`src/rtl/tpm_frame_scheduler_pkg.sv`:
```
// Shared types and defaults for the tactile pressure matrix frame scheduler.
// Latency: n/a (declarations only).
// Backpressure: n/a.
package tpm_frame_scheduler_pkg;

    localparam int DEF_ROWS       = 32;
    localparam int DEF_COLS       = 32;
    localparam int DEF_ADC_BITS   = 12;
    localparam int DEF_SETTLE     = 4;
    localparam int DEF_ADC_TMO    = 255;
    localparam int FRAME_CNT_BITS = 16;

    // Scan sequencer states
    typedef enum logic [2:0] {
        ST_IDLE   = 3'd0,
        ST_SETTLE = 3'd1,
        ST_CONV   = 3'd2,
        ST_WAIT   = 3'd3,
        ST_EMIT   = 3'd4,
        ST_FEND   = 3'd5
    } state_t;

    // The shared timer is loaded with SETTLE-1 or ADC_TMO-1, so it must hold
    // values up to max(SETTLE, ADC_TMO)-1.
    function automatic int timer_bits(input int settle, input int tmo);
        int m;
        m = (settle > tmo) ? settle : tmo;
        return (m <= 2) ? 1 : $clog2(m);
    endfunction

endpackage

```
`src/rtl/tpm_frame_scheduler_if.sv`:
```
// Sample stream from the frame scheduler to the downstream consumer.
// Latency: n/a (wiring only).
// Backpressure: valid/ready; producer holds payload until out_valid & out_ready.
interface tpm_frame_scheduler_if
    import tpm_frame_scheduler_pkg::*;
#(
    parameter int ROW_BITS = 5,
    parameter int COL_BITS = 5,
    parameter int ADC_BITS = DEF_ADC_BITS
);
    logic                out_valid;
    logic                out_ready;
    logic [ADC_BITS-1:0] out_data;
    logic [ROW_BITS-1:0] out_row;
    logic [COL_BITS-1:0] out_col;
    logic                out_last;
    logic                out_err;

    modport master (
        output out_valid, out_data, out_row, out_col, out_last, out_err,
        input  out_ready
    );

    modport slave (
        input  out_valid, out_data, out_row, out_col, out_last, out_err,
        output out_ready
    );
endinterface

```
`src/rtl/tpm_frame_scheduler_settle_timer.sv`:
```
// Loadable down-counter with zero flag; times row settling and ADC timeout.
// Latency: load/decrement take effect on the next falling clock edge.
// Backpressure: none; holds at zero until reloaded.
module tpm_settle_timer #(
    parameter int WIDTH = 8
) (
    input  logic             clock_in,
    input  logic             reset,
    input  logic             load,
    input  logic [WIDTH-1:0] load_val,
    input  logic             dec,
    output logic             zero
);
    logic [WIDTH-1:0] count;

    // Load has priority over decrement; decrement saturates at zero
    always_ff @(negedge clock_in) begin
        if (reset) begin
            count <= '0;
        end else if (load) begin
            count <= load_val;
        end else if (dec && (count != '0)) begin
            count <= count - 1'b1;
        end
    end

    assign zero = (count == '0);
endmodule

```
`src/rtl/tpm_frame_scheduler.sv`:
```
// Scans the pressure matrix row by row, one ADC conversion per column, and streams samples.
// Latency: sample valid one cycle after adc_done (or ADC_TMO wait cycles after the request).
// Backpressure: EMIT holds the sample until accepted; no new conversion starts meanwhile.
module tpm_frame_scheduler
    import tpm_frame_scheduler_pkg::*;
#(
    parameter int ROWS     = DEF_ROWS,
    parameter int COLS     = DEF_COLS,
    parameter int ROW_BITS = 5,
    parameter int COL_BITS = 5,
    parameter int ADC_BITS = DEF_ADC_BITS,
    parameter int SETTLE   = DEF_SETTLE,
    parameter int ADC_TMO  = DEF_ADC_TMO
) (
    input  logic                      clock_in,
    input  logic                      reset,
    input  logic                      scan_en,
    input  logic                      single_shot,
    input  logic                      adc_done,
    input  logic [ADC_BITS-1:0]       adc_data,
    output logic [ROW_BITS-1:0]       row_sel,
    output logic [COL_BITS-1:0]       col_sel,
    output logic                      row_drive,
    output logic                      adc_start,
    output logic                      busy,
    output logic [FRAME_CNT_BITS-1:0] frame_cnt,
    tpm_frame_scheduler_if.master     smp
);
    localparam int                  TMR_W     = timer_bits(SETTLE, ADC_TMO);
    localparam logic [TMR_W-1:0]    SETTLE_LD = TMR_W'(SETTLE - 1);
    localparam logic [TMR_W-1:0]    TMO_LD    = TMR_W'(ADC_TMO - 1);
    localparam logic [ROW_BITS-1:0] ROW_LAST  = ROW_BITS'(ROWS - 1);
    localparam logic [COL_BITS-1:0] COL_LAST  = COL_BITS'(COLS - 1);

    state_t           state;
    logic             start_req;
    logic             row_end;
    logic             frame_end;
    logic             tmr_load;
    logic [TMR_W-1:0] tmr_val;
    logic             tmr_dec;
    logic             tmr_zero;

    // single_shot together with scan_en behaves exactly like scan_en alone
    assign start_req = scan_en | single_shot;
    assign row_end   = (col_sel == COL_LAST);
    assign frame_end = row_end && (row_sel == ROW_LAST);

    // Timer reload points: every entry into SETTLE, and the CONV->WAIT step
    always_comb begin
        tmr_load = 1'b0;
        tmr_val  = SETTLE_LD;
        case (state)
            ST_IDLE: tmr_load = start_req;
            ST_CONV: begin
                tmr_load = 1'b1;
                tmr_val  = TMO_LD;
            end
            ST_EMIT: tmr_load = smp.out_ready && row_end && !frame_end;
            ST_FEND: tmr_load = scan_en;
            default: tmr_load = 1'b0;
        endcase
    end

    assign tmr_dec = (state == ST_SETTLE) || (state == ST_WAIT);

    tpm_settle_timer #(
        .WIDTH (TMR_W)
    ) u_timer (
        .clock_in (clock_in),
        .reset    (reset),
        .load     (tmr_load),
        .load_val (tmr_val),
        .dec      (tmr_dec),
        .zero     (tmr_zero)
    );

    // Scan sequencer with registered control and sample outputs
    always_ff @(negedge clock_in) begin
        if (reset) begin
            state         <= ST_IDLE;
            row_sel       <= '0;
            col_sel       <= '0;
            row_drive     <= 1'b0;
            adc_start     <= 1'b0;
            busy          <= 1'b0;
            frame_cnt     <= '0;
            smp.out_valid <= 1'b0;
            smp.out_data  <= '0;
            smp.out_row   <= '0;
            smp.out_col   <= '0;
            smp.out_last  <= 1'b0;
            smp.out_err   <= 1'b0;
        end else begin
            adc_start <= 1'b0;
            case (state)
                ST_IDLE: begin
                    if (start_req) begin
                        state     <= ST_SETTLE;
                        row_sel   <= '0;
                        col_sel   <= '0;
                        row_drive <= 1'b1;
                        busy      <= 1'b1;
                    end
                end
                ST_SETTLE: begin
                    if (tmr_zero) begin
                        state     <= ST_CONV;
                        adc_start <= 1'b1;
                    end
                end
                ST_CONV: begin
                    // a done pulse coincident with the request belongs to nothing
                    state <= ST_WAIT;
                end
                ST_WAIT: begin
                    if (adc_done || tmr_zero) begin
                        state         <= ST_EMIT;
                        smp.out_valid <= 1'b1;
                        smp.out_data  <= adc_done ? adc_data : '0;
                        smp.out_err   <= !adc_done;
                        smp.out_row   <= row_sel;
                        smp.out_col   <= col_sel;
                        smp.out_last  <= frame_end;
                    end
                end
                ST_EMIT: begin
                    if (smp.out_ready) begin
                        smp.out_valid <= 1'b0;
                        if (!row_end) begin
                            col_sel   <= col_sel + 1'b1;
                            state     <= ST_CONV;
                            adc_start <= 1'b1;
                        end else if (!frame_end) begin
                            row_sel <= row_sel + 1'b1;
                            col_sel <= '0;
                            state   <= ST_SETTLE;
                        end else begin
                            state     <= ST_FEND;
                            row_drive <= 1'b0;
                        end
                    end
                end
                ST_FEND: begin
                    frame_cnt <= frame_cnt + 1'b1;
                    row_sel   <= '0;
                    col_sel   <= '0;
                    if (scan_en) begin
                        state     <= ST_SETTLE;
                        row_drive <= 1'b1;
                    end else begin
                        state <= ST_IDLE;
                        busy  <= 1'b0;
                    end
                end
                default: begin
                    state     <= ST_IDLE;
                    busy      <= 1'b0;
                    row_drive <= 1'b0;
                end
            endcase
        end
    end
endmodule
```
`src/flat_wrapper.sv`:
```
// flat-port wrapper written by rule: the top's interface ports become plain ports
module tpm_frame_scheduler_flat import tpm_frame_scheduler_pkg::*;
#(
    parameter int ROWS     = DEF_ROWS,
    parameter int COLS     = DEF_COLS,
    parameter int ROW_BITS = 5,
    parameter int COL_BITS = 5,
    parameter int ADC_BITS = DEF_ADC_BITS,
    parameter int SETTLE   = DEF_SETTLE,
    parameter int ADC_TMO  = DEF_ADC_TMO
)
  (clock_in, reset, scan_en, single_shot, adc_done, adc_data, row_sel, col_sel, row_drive, adc_start, busy, frame_cnt, smp_out_valid, smp_out_data, smp_out_row, smp_out_col, smp_out_last, smp_out_err, smp_out_ready);
  tpm_frame_scheduler_if #(.ROW_BITS(ROW_BITS), .COL_BITS(COL_BITS), .ADC_BITS(ADC_BITS)) smp_i ();
  input  logic clock_in;
  input  logic reset;
  input  logic scan_en;
  input  logic single_shot;
  input  logic adc_done;
  input  logic [ADC_BITS-1:0] adc_data;
  output logic [ROW_BITS-1:0] row_sel;
  output logic [COL_BITS-1:0] col_sel;
  output logic row_drive;
  output logic adc_start;
  output logic busy;
  output logic [FRAME_CNT_BITS-1:0] frame_cnt;
  output wire logic [$bits(smp_i.out_valid)-1:0] smp_out_valid;
  output wire logic [$bits(smp_i.out_data)-1:0] smp_out_data;
  output wire logic [$bits(smp_i.out_row)-1:0] smp_out_row;
  output wire logic [$bits(smp_i.out_col)-1:0] smp_out_col;
  output wire logic [$bits(smp_i.out_last)-1:0] smp_out_last;
  output wire logic [$bits(smp_i.out_err)-1:0] smp_out_err;
  input wire logic [$bits(smp_i.out_ready)-1:0] smp_out_ready;
  assign smp_out_valid = smp_i.out_valid;
  assign smp_out_data = smp_i.out_data;
  assign smp_out_row = smp_i.out_row;
  assign smp_out_col = smp_i.out_col;
  assign smp_out_last = smp_i.out_last;
  assign smp_out_err = smp_i.out_err;
  assign smp_i.out_ready = smp_out_ready;
  tpm_frame_scheduler #(.ROWS(ROWS), .COLS(COLS), .ROW_BITS(ROW_BITS), .COL_BITS(COL_BITS), .ADC_BITS(ADC_BITS), .SETTLE(SETTLE), .ADC_TMO(ADC_TMO)) u_core (.clock_in(clock_in), .reset(reset), .scan_en(scan_en), .single_shot(single_shot), .adc_done(adc_done), .adc_data(adc_data), .row_sel(row_sel), .col_sel(col_sel), .row_drive(row_drive), .adc_start(adc_start), .busy(busy), .frame_cnt(frame_cnt), .smp(smp_i));
endmodule
```
`config.mk`:
```
export PLATFORM = asap7
export DESIGN_NAME = tpm_frame_scheduler_flat
export DESIGN_NICKNAME = d
export VERILOG_FILES = /design/src/rtl/tpm_frame_scheduler_pkg.sv /design/src/rtl/tpm_frame_scheduler_if.sv /design/src/rtl/tpm_frame_scheduler_settle_timer.sv /design/src/rtl/tpm_frame_scheduler.sv /design/src/flat_wrapper.sv
export SDC_FILE = /design/constraint.sdc
export NUM_CORES = 1
export LEC_CHECK = 0
export CAP_MARGIN = 20
export CORE_UTILIZATION = 40
export CORNER = TC
export DETAILED_ROUTE_END_ITERATION = 16
export DONT_BUFFER_PORTS = 1
export GPL_ROUTABILITY_DRIVEN = 0
export SYNTH_ARGS = -nofsm -noshare
export SYNTH_HDL_FRONTEND = slang
export SYNTH_HIERARCHICAL = 1
export SYNTH_MINIMUM_KEEP_SIZE = 0
export SYNTH_SLANG_ARGS = --single-unit
```
`constraint.sdc`:
```
# times in ps, capacitances in fF
create_clock -name clock_in -period 670 [get_ports clock_in]
set_input_delay 134 -clock clock_in [delete_from_list [all_inputs] [get_ports clock_in]]
set_output_delay 134 -clock clock_in [all_outputs]
set_load 5 [all_outputs]
```
* After elaboration in Yosys (flattened, before gate mapping)
Index checks and enable logic that the tools add are counted.
** Storage, ports and cells
- Flip-flop bits (word level) :: 65
- Bits in latches :: 0
- Memory bits (writable) :: 0
- Bits in read-only memories :: 0
- Input port bits :: 18
- Output and inout port bits :: 54
- Word-level logic and storage cells :: 98
- Memories :: 0
** Operators by class
- $add $sub $neg :: 4
- Multiply operators :: 0
- Div/mod/pow operators :: 0
- Order comparisons :: 0
- Equal/unequal tests :: 17
- Shift operators :: 0
- Multiplexer cells :: 37
- Bitwise logic cells :: 3
- Reduce and logical (&&, ||, !) cells :: 23
** Operator list (count)
- 2-to-1 mux 5 bit :: 7
- case mux 5 bit (3 select lines) :: 2
- 2-to-1 mux 8 bit :: 3
- 2-to-1 mux 3 bit :: 6
- case mux 3 bit (6 select lines) :: 1
- adder 16 x 1 -> 16 bit, second input constant :: 1
- 2-to-1 mux 1 bit :: 12
- 2-to-1 mux 12 bit :: 1
- adder 5 x 1 -> 5 bit, second input constant :: 2
- == test 5 bit, second input constant :: 2
- inequality test 2 bit, second input constant :: 5
- logical NOT 8 bit :: 1
- inequality test 2 x 1 -> 1 bit, second input constant :: 4
- case mux 1 bit (4 select lines) :: 2
- AND reduction 4 bit :: 2
- nonzero test 8 bit :: 1
- subtractor 8 x 1 -> 8 bit, second input constant :: 1
- == test 3 x 2 -> 1 bit, second input constant :: 2
- == test 3 bit, second input constant :: 2
- AND reduction 3 bit :: 2
- AND reduction 6 bit :: 1
- AND reduction 5 bit :: 1
- logical AND 1 bit :: 4
- case mux 1 bit (2 select lines) :: 2
- other kinds (13) :: 17

* Logic depth before layout (Yosys ltp)
Gate-level depths: netlist of the first run.
- Word-level depth :: 6
- Mapped depth :: 12
- Mapped depth without buffers :: 9

* By module
Netlist of the first run, hierarchy kept.
** Modules (own cells, without submodules)
- tpm_frame_scheduler :: instances 1, cells an instance 333, area an instance 41.116 um^2, sequential area each 16.621 um^2
- tpm_settle_timer :: instances 1, cells an instance 64, area an instance 8.165 um^2, sequential area each 2.333 um^2

==> results by group, run 1 <==
Outcome
  – Outcome: finished clean

CTS
  – CTS tree: built
  – CTS Hold Bufs: 0
  – Skew-Pair Late Insertion Delay: 66 ps
  – CTS Buf Count: 9
  – Clock root buffer: BUFx4
  – Sink Count: 65
  – H-tree levels: 3
  – CTS clk-pin slew, worst paths: 19 ps
  – Max Root-Sink Buffers: 2

Critical path
  – CP Class: flip-flop to output pin
  – Worst Path Arrival: approximately 530 ps
  – CP Launch Type: flip-flop
  – Critical path endpoint category: output pin
  – Critical Path Fanout Max: 8
  – Worst path depth: 1
  – Worst r2r dst: u_core/smp.out_last
  – Worst path slowest cell: DFFLQNx1
  – Crit path max-delay family: flip-flops
  – CP cell instances: INVx2
  – Reg2reg start: u_core/state[0]
  – Worst Path Required: approximately 540 ps
  – R2r setup slk: ~280 ps
  – Cell count of the worst reg-to-reg path: 6
  – Worst path bufs/invs: 1
  – Slowest stage delay, CP: about 85 ps

Timing
  – Setup TNS: 0 ps
  – RSZ-0062 raised after global routing: false
  – Hold slack: 67.5 ps
  – Worst-Margin Slew: about 130 ps
  – Max Transition Viols Final: 0
  – Slew headroom: 60.8%
  – Clock skew: 3.43 ps
  – Setup violators final: 0
  – Final hold vios: 0

Drt
  – Vias per cell: 7.14
  – Antenna viol nets, final: 0
  – Post-route DRC: 0
  – TritonRoute pass-1 iters: 3
  – Vias: about 3400
  – Routed len/inst: approximately 2.0 um
  – DRT Wirelength: between 900 and 1000 um
  – 1st-iter DRT viols: between 60 and 70

Flow run
  – Max cap viols: 0

Die
  – Core Area: ~120 um^2
  – Starting Density: about two fifths
  – Die X: 13.1 um
  – Site Rows: 40
  – Boundary pin count: roughly 70
  – Die Y-Extent: around 13 um
  – Full die area: roughly 170 um^2

Global route
  – Largest net degree at the start of global routing: 37
  – Vias in the first global route: between 3000 and 4000
  – Overflow after GRT: 0
  – Total track usage: under 10%
  – First-pass GRT wire length: around 1500 um

Min path
  – Hold crit path type: flip-flop to flip-flop
  – Hold path startpoint: u_core/frame_cnt[14]
  – Hold Path Stages: 2
  – Hold Path End: u_core/frame_cnt[15]

Synth
  – Synth Register Bits: between 60 and 70
  – Register area share after synthesis: roughly 38%
  – Synthesized area: 49.3 um^2
  – Synth warn: 34
  – Synthesized Nets: 415
  – Gate Count Post-Synth: 397
  – Distinct cells, synth: slightly above 40
  – Mapped Avg Cell Area: 0.124 um^2

Cells and area
  – Synth-to-Final Area Change: 5.39%
  – ANT cells: 0
  – Commonest non-fill, non-tap cell in the layout: INVx1
  – Fill count: approximately 640
  – Share of layout cells above drive strength 1: a little under a third
  – Final cell count without fillers: ~470
  – Final core utilization: roughly 43%
  – Commonest non-fill, non-tap cells in the layout: 68 x INVx1, 65 x DFFLQNx1, 26 x NAND2x1
  – Nets: roughly 410

Placed design
  – Cells after DPL: 458
  – Port Buffers: 0
  – Hpwl dp: roughly 690 um

Power and ir drop
  – Leak: about 46 nW
  – VDD IR max: just under 4 mV
  – Pwr Density: between 8000 and 9000 nW/um^2
[Yosys cell counts (all sizes together)]
cell     n  share of area [%]
OR3     14                2.5
AND4    12                2.7
AO211    1               0.47
AOI21    4               0.95
AOI211   4                1.4
AO33     3               0.89
AO22     1               0.27
OR5      8                1.9
NOR3     2               0.65
OR2      1               0.18
NAND3    2               0.65
XNOR2    7                2.3
INV     71                6.3
OA21    23                4.8
AO32    12                2.8
BUF     26                4.4
NAND2   26                4.6
NOR2     7                1.2
AND2    26                4.7
OR4      8                1.7
TIEHI    1              0.089
AOI22    1               0.30
AND3    20                3.6
AND5     4               0.95
OA211   21                5.0
DFFLQN  65                 38
AO21    12                2.1
AOI221   1               0.41
OAI21   10                2.4
AO221    4                1.2
[routing by layer]
metal	GRT usage [%]	wire length, um	vias up
M1	-	-	1360
M2	15.1	369	1799
M3	13.3	438	183
M4	3.74	117	41
M5	2.98	41	0
M6	0	0	0
M7	0	0	-
[state kept, by name, summed over array words and instances, names as in the netlist]
| name | flops |
|---|---|
| u_core/frame_cnt | 16 |
| u_core/smp.out_data | 12 |
| u_core/u_timer/count | 8 |
| u_core/col_sel | 5 |
| u_core/row_sel | 5 |
| u_core/smp.out_col | 5 |
| u_core/smp.out_row | 5 |
| u_core/state | 3 |
| u_core/adc_start | 1 |
| u_core/busy | 1 |
| u_core/row_drive | 1 |
| u_core/smp.out_err | 1 |
| u_core/smp.out_last | 1 |
| u_core/smp.out_valid | 1 |
[metrics by stage]
stage                     worst slack [ps]  power [W]  cell area, um^2
after floorplan                       11.3   0.000351             49.3
after global placement                18.9   0.000360             50.2
after detailed placement              17.1   0.000361             50.2
after CTS                             3.13   0.000444             51.9
after global routing                  1.43   0.000459             51.9
final                                 10.9   0.000442             51.9
[worst max path at each step]
| stage | from | to |
|---|---|---|
| floorplan | single_shot | u_core/u_timer/count[4] |
| global placement | single_shot | u_core/u_timer/count[1] |
| detailed placement | single_shot | u_core/u_timer/count[1] |
| CTS | u_core/row_sel[1] | row_sel[1] |
| global route | u_core/row_sel[0] | row_sel[0] |
| finish | u_core/row_sel[0] | row_sel[0] |
[what timing repair did]
item                                   in CTS  in global routing
endpoints found under the hold margin       0                  0
setup endpoints to repair                   1                  2
setup buffers                               0                  0
gates resized for setup                     1                  2
[logic make-up (layout without fill, tap and decap cells)]
family,count (synthesis),after routing,share of synthesized area [%]
AND/OR/NAND/NOR,130,130,25.4
flip-flops,65,65,38.5
AO/OA/AOI/OAI,97,97,23.0
buffers and inverters,97,94,10.7
other,1,1,0.0888
XOR/XNOR,7,7,2.31
[area by class of cell]
class	count	area (um^2)	area share, %
clock buffers	15	1.66	3.20
inverters	71	3.15	6.06
clock inverters	1	0.0729	0.140
multi-input cells	234	25.0	48.1
flip-flops and latches	65	19.0	36.5
repair buffers	7	0.729	1.40
well taps	80	2.33	4.49
tie cells	1	0.0437	0.0842
[power breakdown]
part / switching, W / total [W] / leakage, nW / internal, W
Clock: 0.0000410 / 0.0000852 / 2.11 / 0.0000441
Sequential: 0.0000207 / 0.000163 / 14.3 / 0.000142
Combinational: 0.000109 / 0.000194 / 29.3 / 0.0000851
Note: power is estimated with default switching activity, not from simulation.
==> run 2, diff against run 1 <==
--- a/config.mk
+++ b/config.mk
@@ -11,6 +11,7 @@
 export DETAILED_ROUTE_END_ITERATION = 16
 export DONT_BUFFER_PORTS = 1
 export GPL_ROUTABILITY_DRIVEN = 0
+export REMOVE_ABC_BUFFERS = 1
 export SYNTH_ARGS = -nofsm -noshare
 export SYNTH_HDL_FRONTEND = slang
 export SYNTH_HIERARCHICAL = 1
==> run 2 against run 1 <==
  * Non-clock buffer count rose by 1
  * Clock power barely moved
  * Via count rose by 2.2%
  * Die area did not move
  * Final cell count did not move
  * Register-to-register slack got worse by 15 ps
  * Critical path type unchanged
  * Largest power group unchanged
==> results by group, run 2 (synthesized netlist as in run 1, its figures left out) <==
Die
  – Die Y-Extent: 13.1 um (unchanged)
  – Core Area: 120 um^2 (unchanged)
  – Boundary pin count: 72 (unchanged)
  – Full die area: 172 um^2 (unchanged)
  – Die X: 13.1 um (unchanged)
  – Starting Density: 41.2% (unchanged)
  – Site Rows: 40 (unchanged)

CTS
  – Max Root-Sink Buffers: 2 (unchanged)
  – CTS Buf Count: 9 (unchanged)
  – CTS resizes: 0 (-1)
  – Sink Count: 65 (unchanged)
  – H-tree levels: 3 (unchanged)
  – CTS clk-pin slew, worst paths: 19 ps (about the same)
  – Skew-Pair Late Insertion Delay: 66 ps (about the same)
  – CTS tree: built
  – Post-CTS Setup Bufs: 0 (unchanged)
  – CTS Hold Bufs: 0 (unchanged)
  – Clock root buffer: BUFx4

Cells and area
  – Largest regs: u_core/frame_cnt (16), u_core/smp.out_data (12), u_core/u_timer/count (8)
  – Commonest non-fill, non-tap cells in the layout: 68 x INVx1, 65 x DFFLQNx1, 26 x NAND2x1
  – Largest register FFs: 16 (unchanged)
  – Synth-to-Final Area Change: 5.62%
  – Final cell count without fillers: 474 (unchanged)
  – Final instance area: 52.1 um^2 (+0.22%)
  – Nets: 408 (+0.25%)
  – Commonest non-fill, non-tap cell in the layout: INVx1
  – Area of the multi-input gates: 25.0 um^2 (unchanged)
  – Register Area: 19.0 um^2 (unchanged)
  – Largest Register: u_core/frame_cnt
  – Share of layout cells above drive strength 1: 30.2% (unchanged)
  – Fill count: 601 (-5.7%)
  – ANT cells: 0 (unchanged)

Placed design
  – Placed cell area: 50.3 um^2 (+0.29%)
  – Port Buffers: 0 (unchanged)
  – Cells after DPL: 459 (+0.22%)
  – Hpwl dp: 679 um (-1.2%)
  – Setup WS pre-CTS: 19.6 ps (+2.54 ps)

Timing
  – Slew headroom: 60.0% (-0.86 points)
  – Max Transition Viols Final: 0 (unchanged)
  – Hold slack: 68.0 ps (+0.549 ps)
  – Worst setup margin: 13.2 ps (+2.31 ps)
  – Clock skew: 3.38 ps (-0.0500 ps)
  – Worst-Margin Slew: 128 ps (+2.76 ps)
  – Final hold vios: 0 (unchanged)
  – Setup violators final: 0 (unchanged)
  – RSZ-0062 raised after global routing: false

Outcome
  – Outcome: finished clean

Drt
  – DRT Wirelength: 947 um (-2.0%)
  – M4 Wirelength: 97 um (-17%)
  – M3 WL post-DR: 419 um (-4.3%)
  – Vias: 3456 (+2.2%)
  – Routed len/inst: 2.00 um (-2.0%)
  – WL M2: 382 um (+3.5%)
  – Vias per cell: 7.29 (+2.2%)
  – 1st-iter DRT viols: 103 (+56%)
  – TritonRoute pass-1 iters: 4 (+1)
  – Post-route DRC: 0 (unchanged)
  – Antenna viol nets, final: 0 (unchanged)

Critical path
  – Worst Path Required: 536 ps (about the same)
  – Crit path max-delay family: flip-flops
  – Worst Path Arrival: 523 ps (-2 ps)
  – CP Class: flip-flop to output pin
  – Critical Path Fanout Max: 6 (-2)
  – CP Launch Type: flip-flop
  – CP cell instances: INVx1
  – Critical path endpoint category: output pin
  – Slowest stage delay, CP: 76 ps (-9 ps)
  – Worst path slowest cell: DFFLQNx1
  – Worst path bufs/invs: 1 (unchanged)

Global route
  – First-pass GRT wire length: 1520 um (-1.2%)
  – Largest net degree at the start of global routing: 30 (-19%)
  – Overflow after GRT: 0 (unchanged)
  – Total track usage: 6.95% (-0.14 points)
  – Vias in the first global route: 3265 (+0.65%)

Flow run
  – Max cap viols: 0 (unchanged)

Power and ir drop
  – Leak: 45.9 nW (+0.45%)
  – VDD IR max: 4.36 mV (+12%)
  – Pwr Density: 8490 nW/um^2 (-0.24%)

Min path
  – Hold crit path type: flip-flop to flip-flop
## run 2: cell types whose count changed in the layout (fill, tap and decap cells not counted)
cell    previous run  this run
BUFx2              3         1
BUFx4f             1         2
BUFx6f             2         3
## run 2: metal layers
metal	up-vias	track usage [%]	part of all wire [%]
M1	1360	-	-
M2	1859	15.5	40
M3	185	12.6	44
M4	52	3.34	10
M5	0	2.96	5.0
M6	0	0	0
M7	-	0	0
## run 2: where the power goes
group / leakage (nW) / switching (W) / internal [W] / total (W)
Clock: 2.11 / 0.0000410 / 0.0000440 / 0.0000850
Combinational: 29.5 / 0.000109 / 0.0000853 / 0.000194
Sequential: 14.3 / 0.0000208 / 0.000142 / 0.000163
## run 2: final timing paths
check	from	end	slack, ps	cells after the start
setup / recovery	u_core/col_sel[1]	col_sel[1]	13	1
hold / removal	u_core/frame_cnt[14]	u_core/frame_cnt[15]	68	2
setup reg to reg	u_core/state[0]	u_core/smp.out_last	268	6
hold reg to reg	u_core/frame_cnt[14]	u_core/frame_cnt[15]	68	2
## run 2: cell type report
class                      count  area share [%]
inverter                      71            6.05
multi-input combinational    234            48.0
clock buffer                  14            3.14
tie                            1          0.0840
sequential                    65            36.4
tap                           80            4.48
clock inverter                 1           0.140
timing repair buffer           8            1.68
## run 2: metrics by stage
| step | power [W] | TNS (ps) | utilization, % |
|---|---|---|---|
| 3_5_place_dp | 0.000361 | 0 | 42.1 |
| 3_3_place_gp | 0.000360 | 0 | 42.1 |
| 4_1_cts | 0.000443 | 0 | 43.5 |
| 6_report | 0.000442 | 0 | 43.5 |
| 5_1_grt | 0.000460 | 0 | 43.5 |
| 2_1_floorplan | 0.000335 | -165 | - |
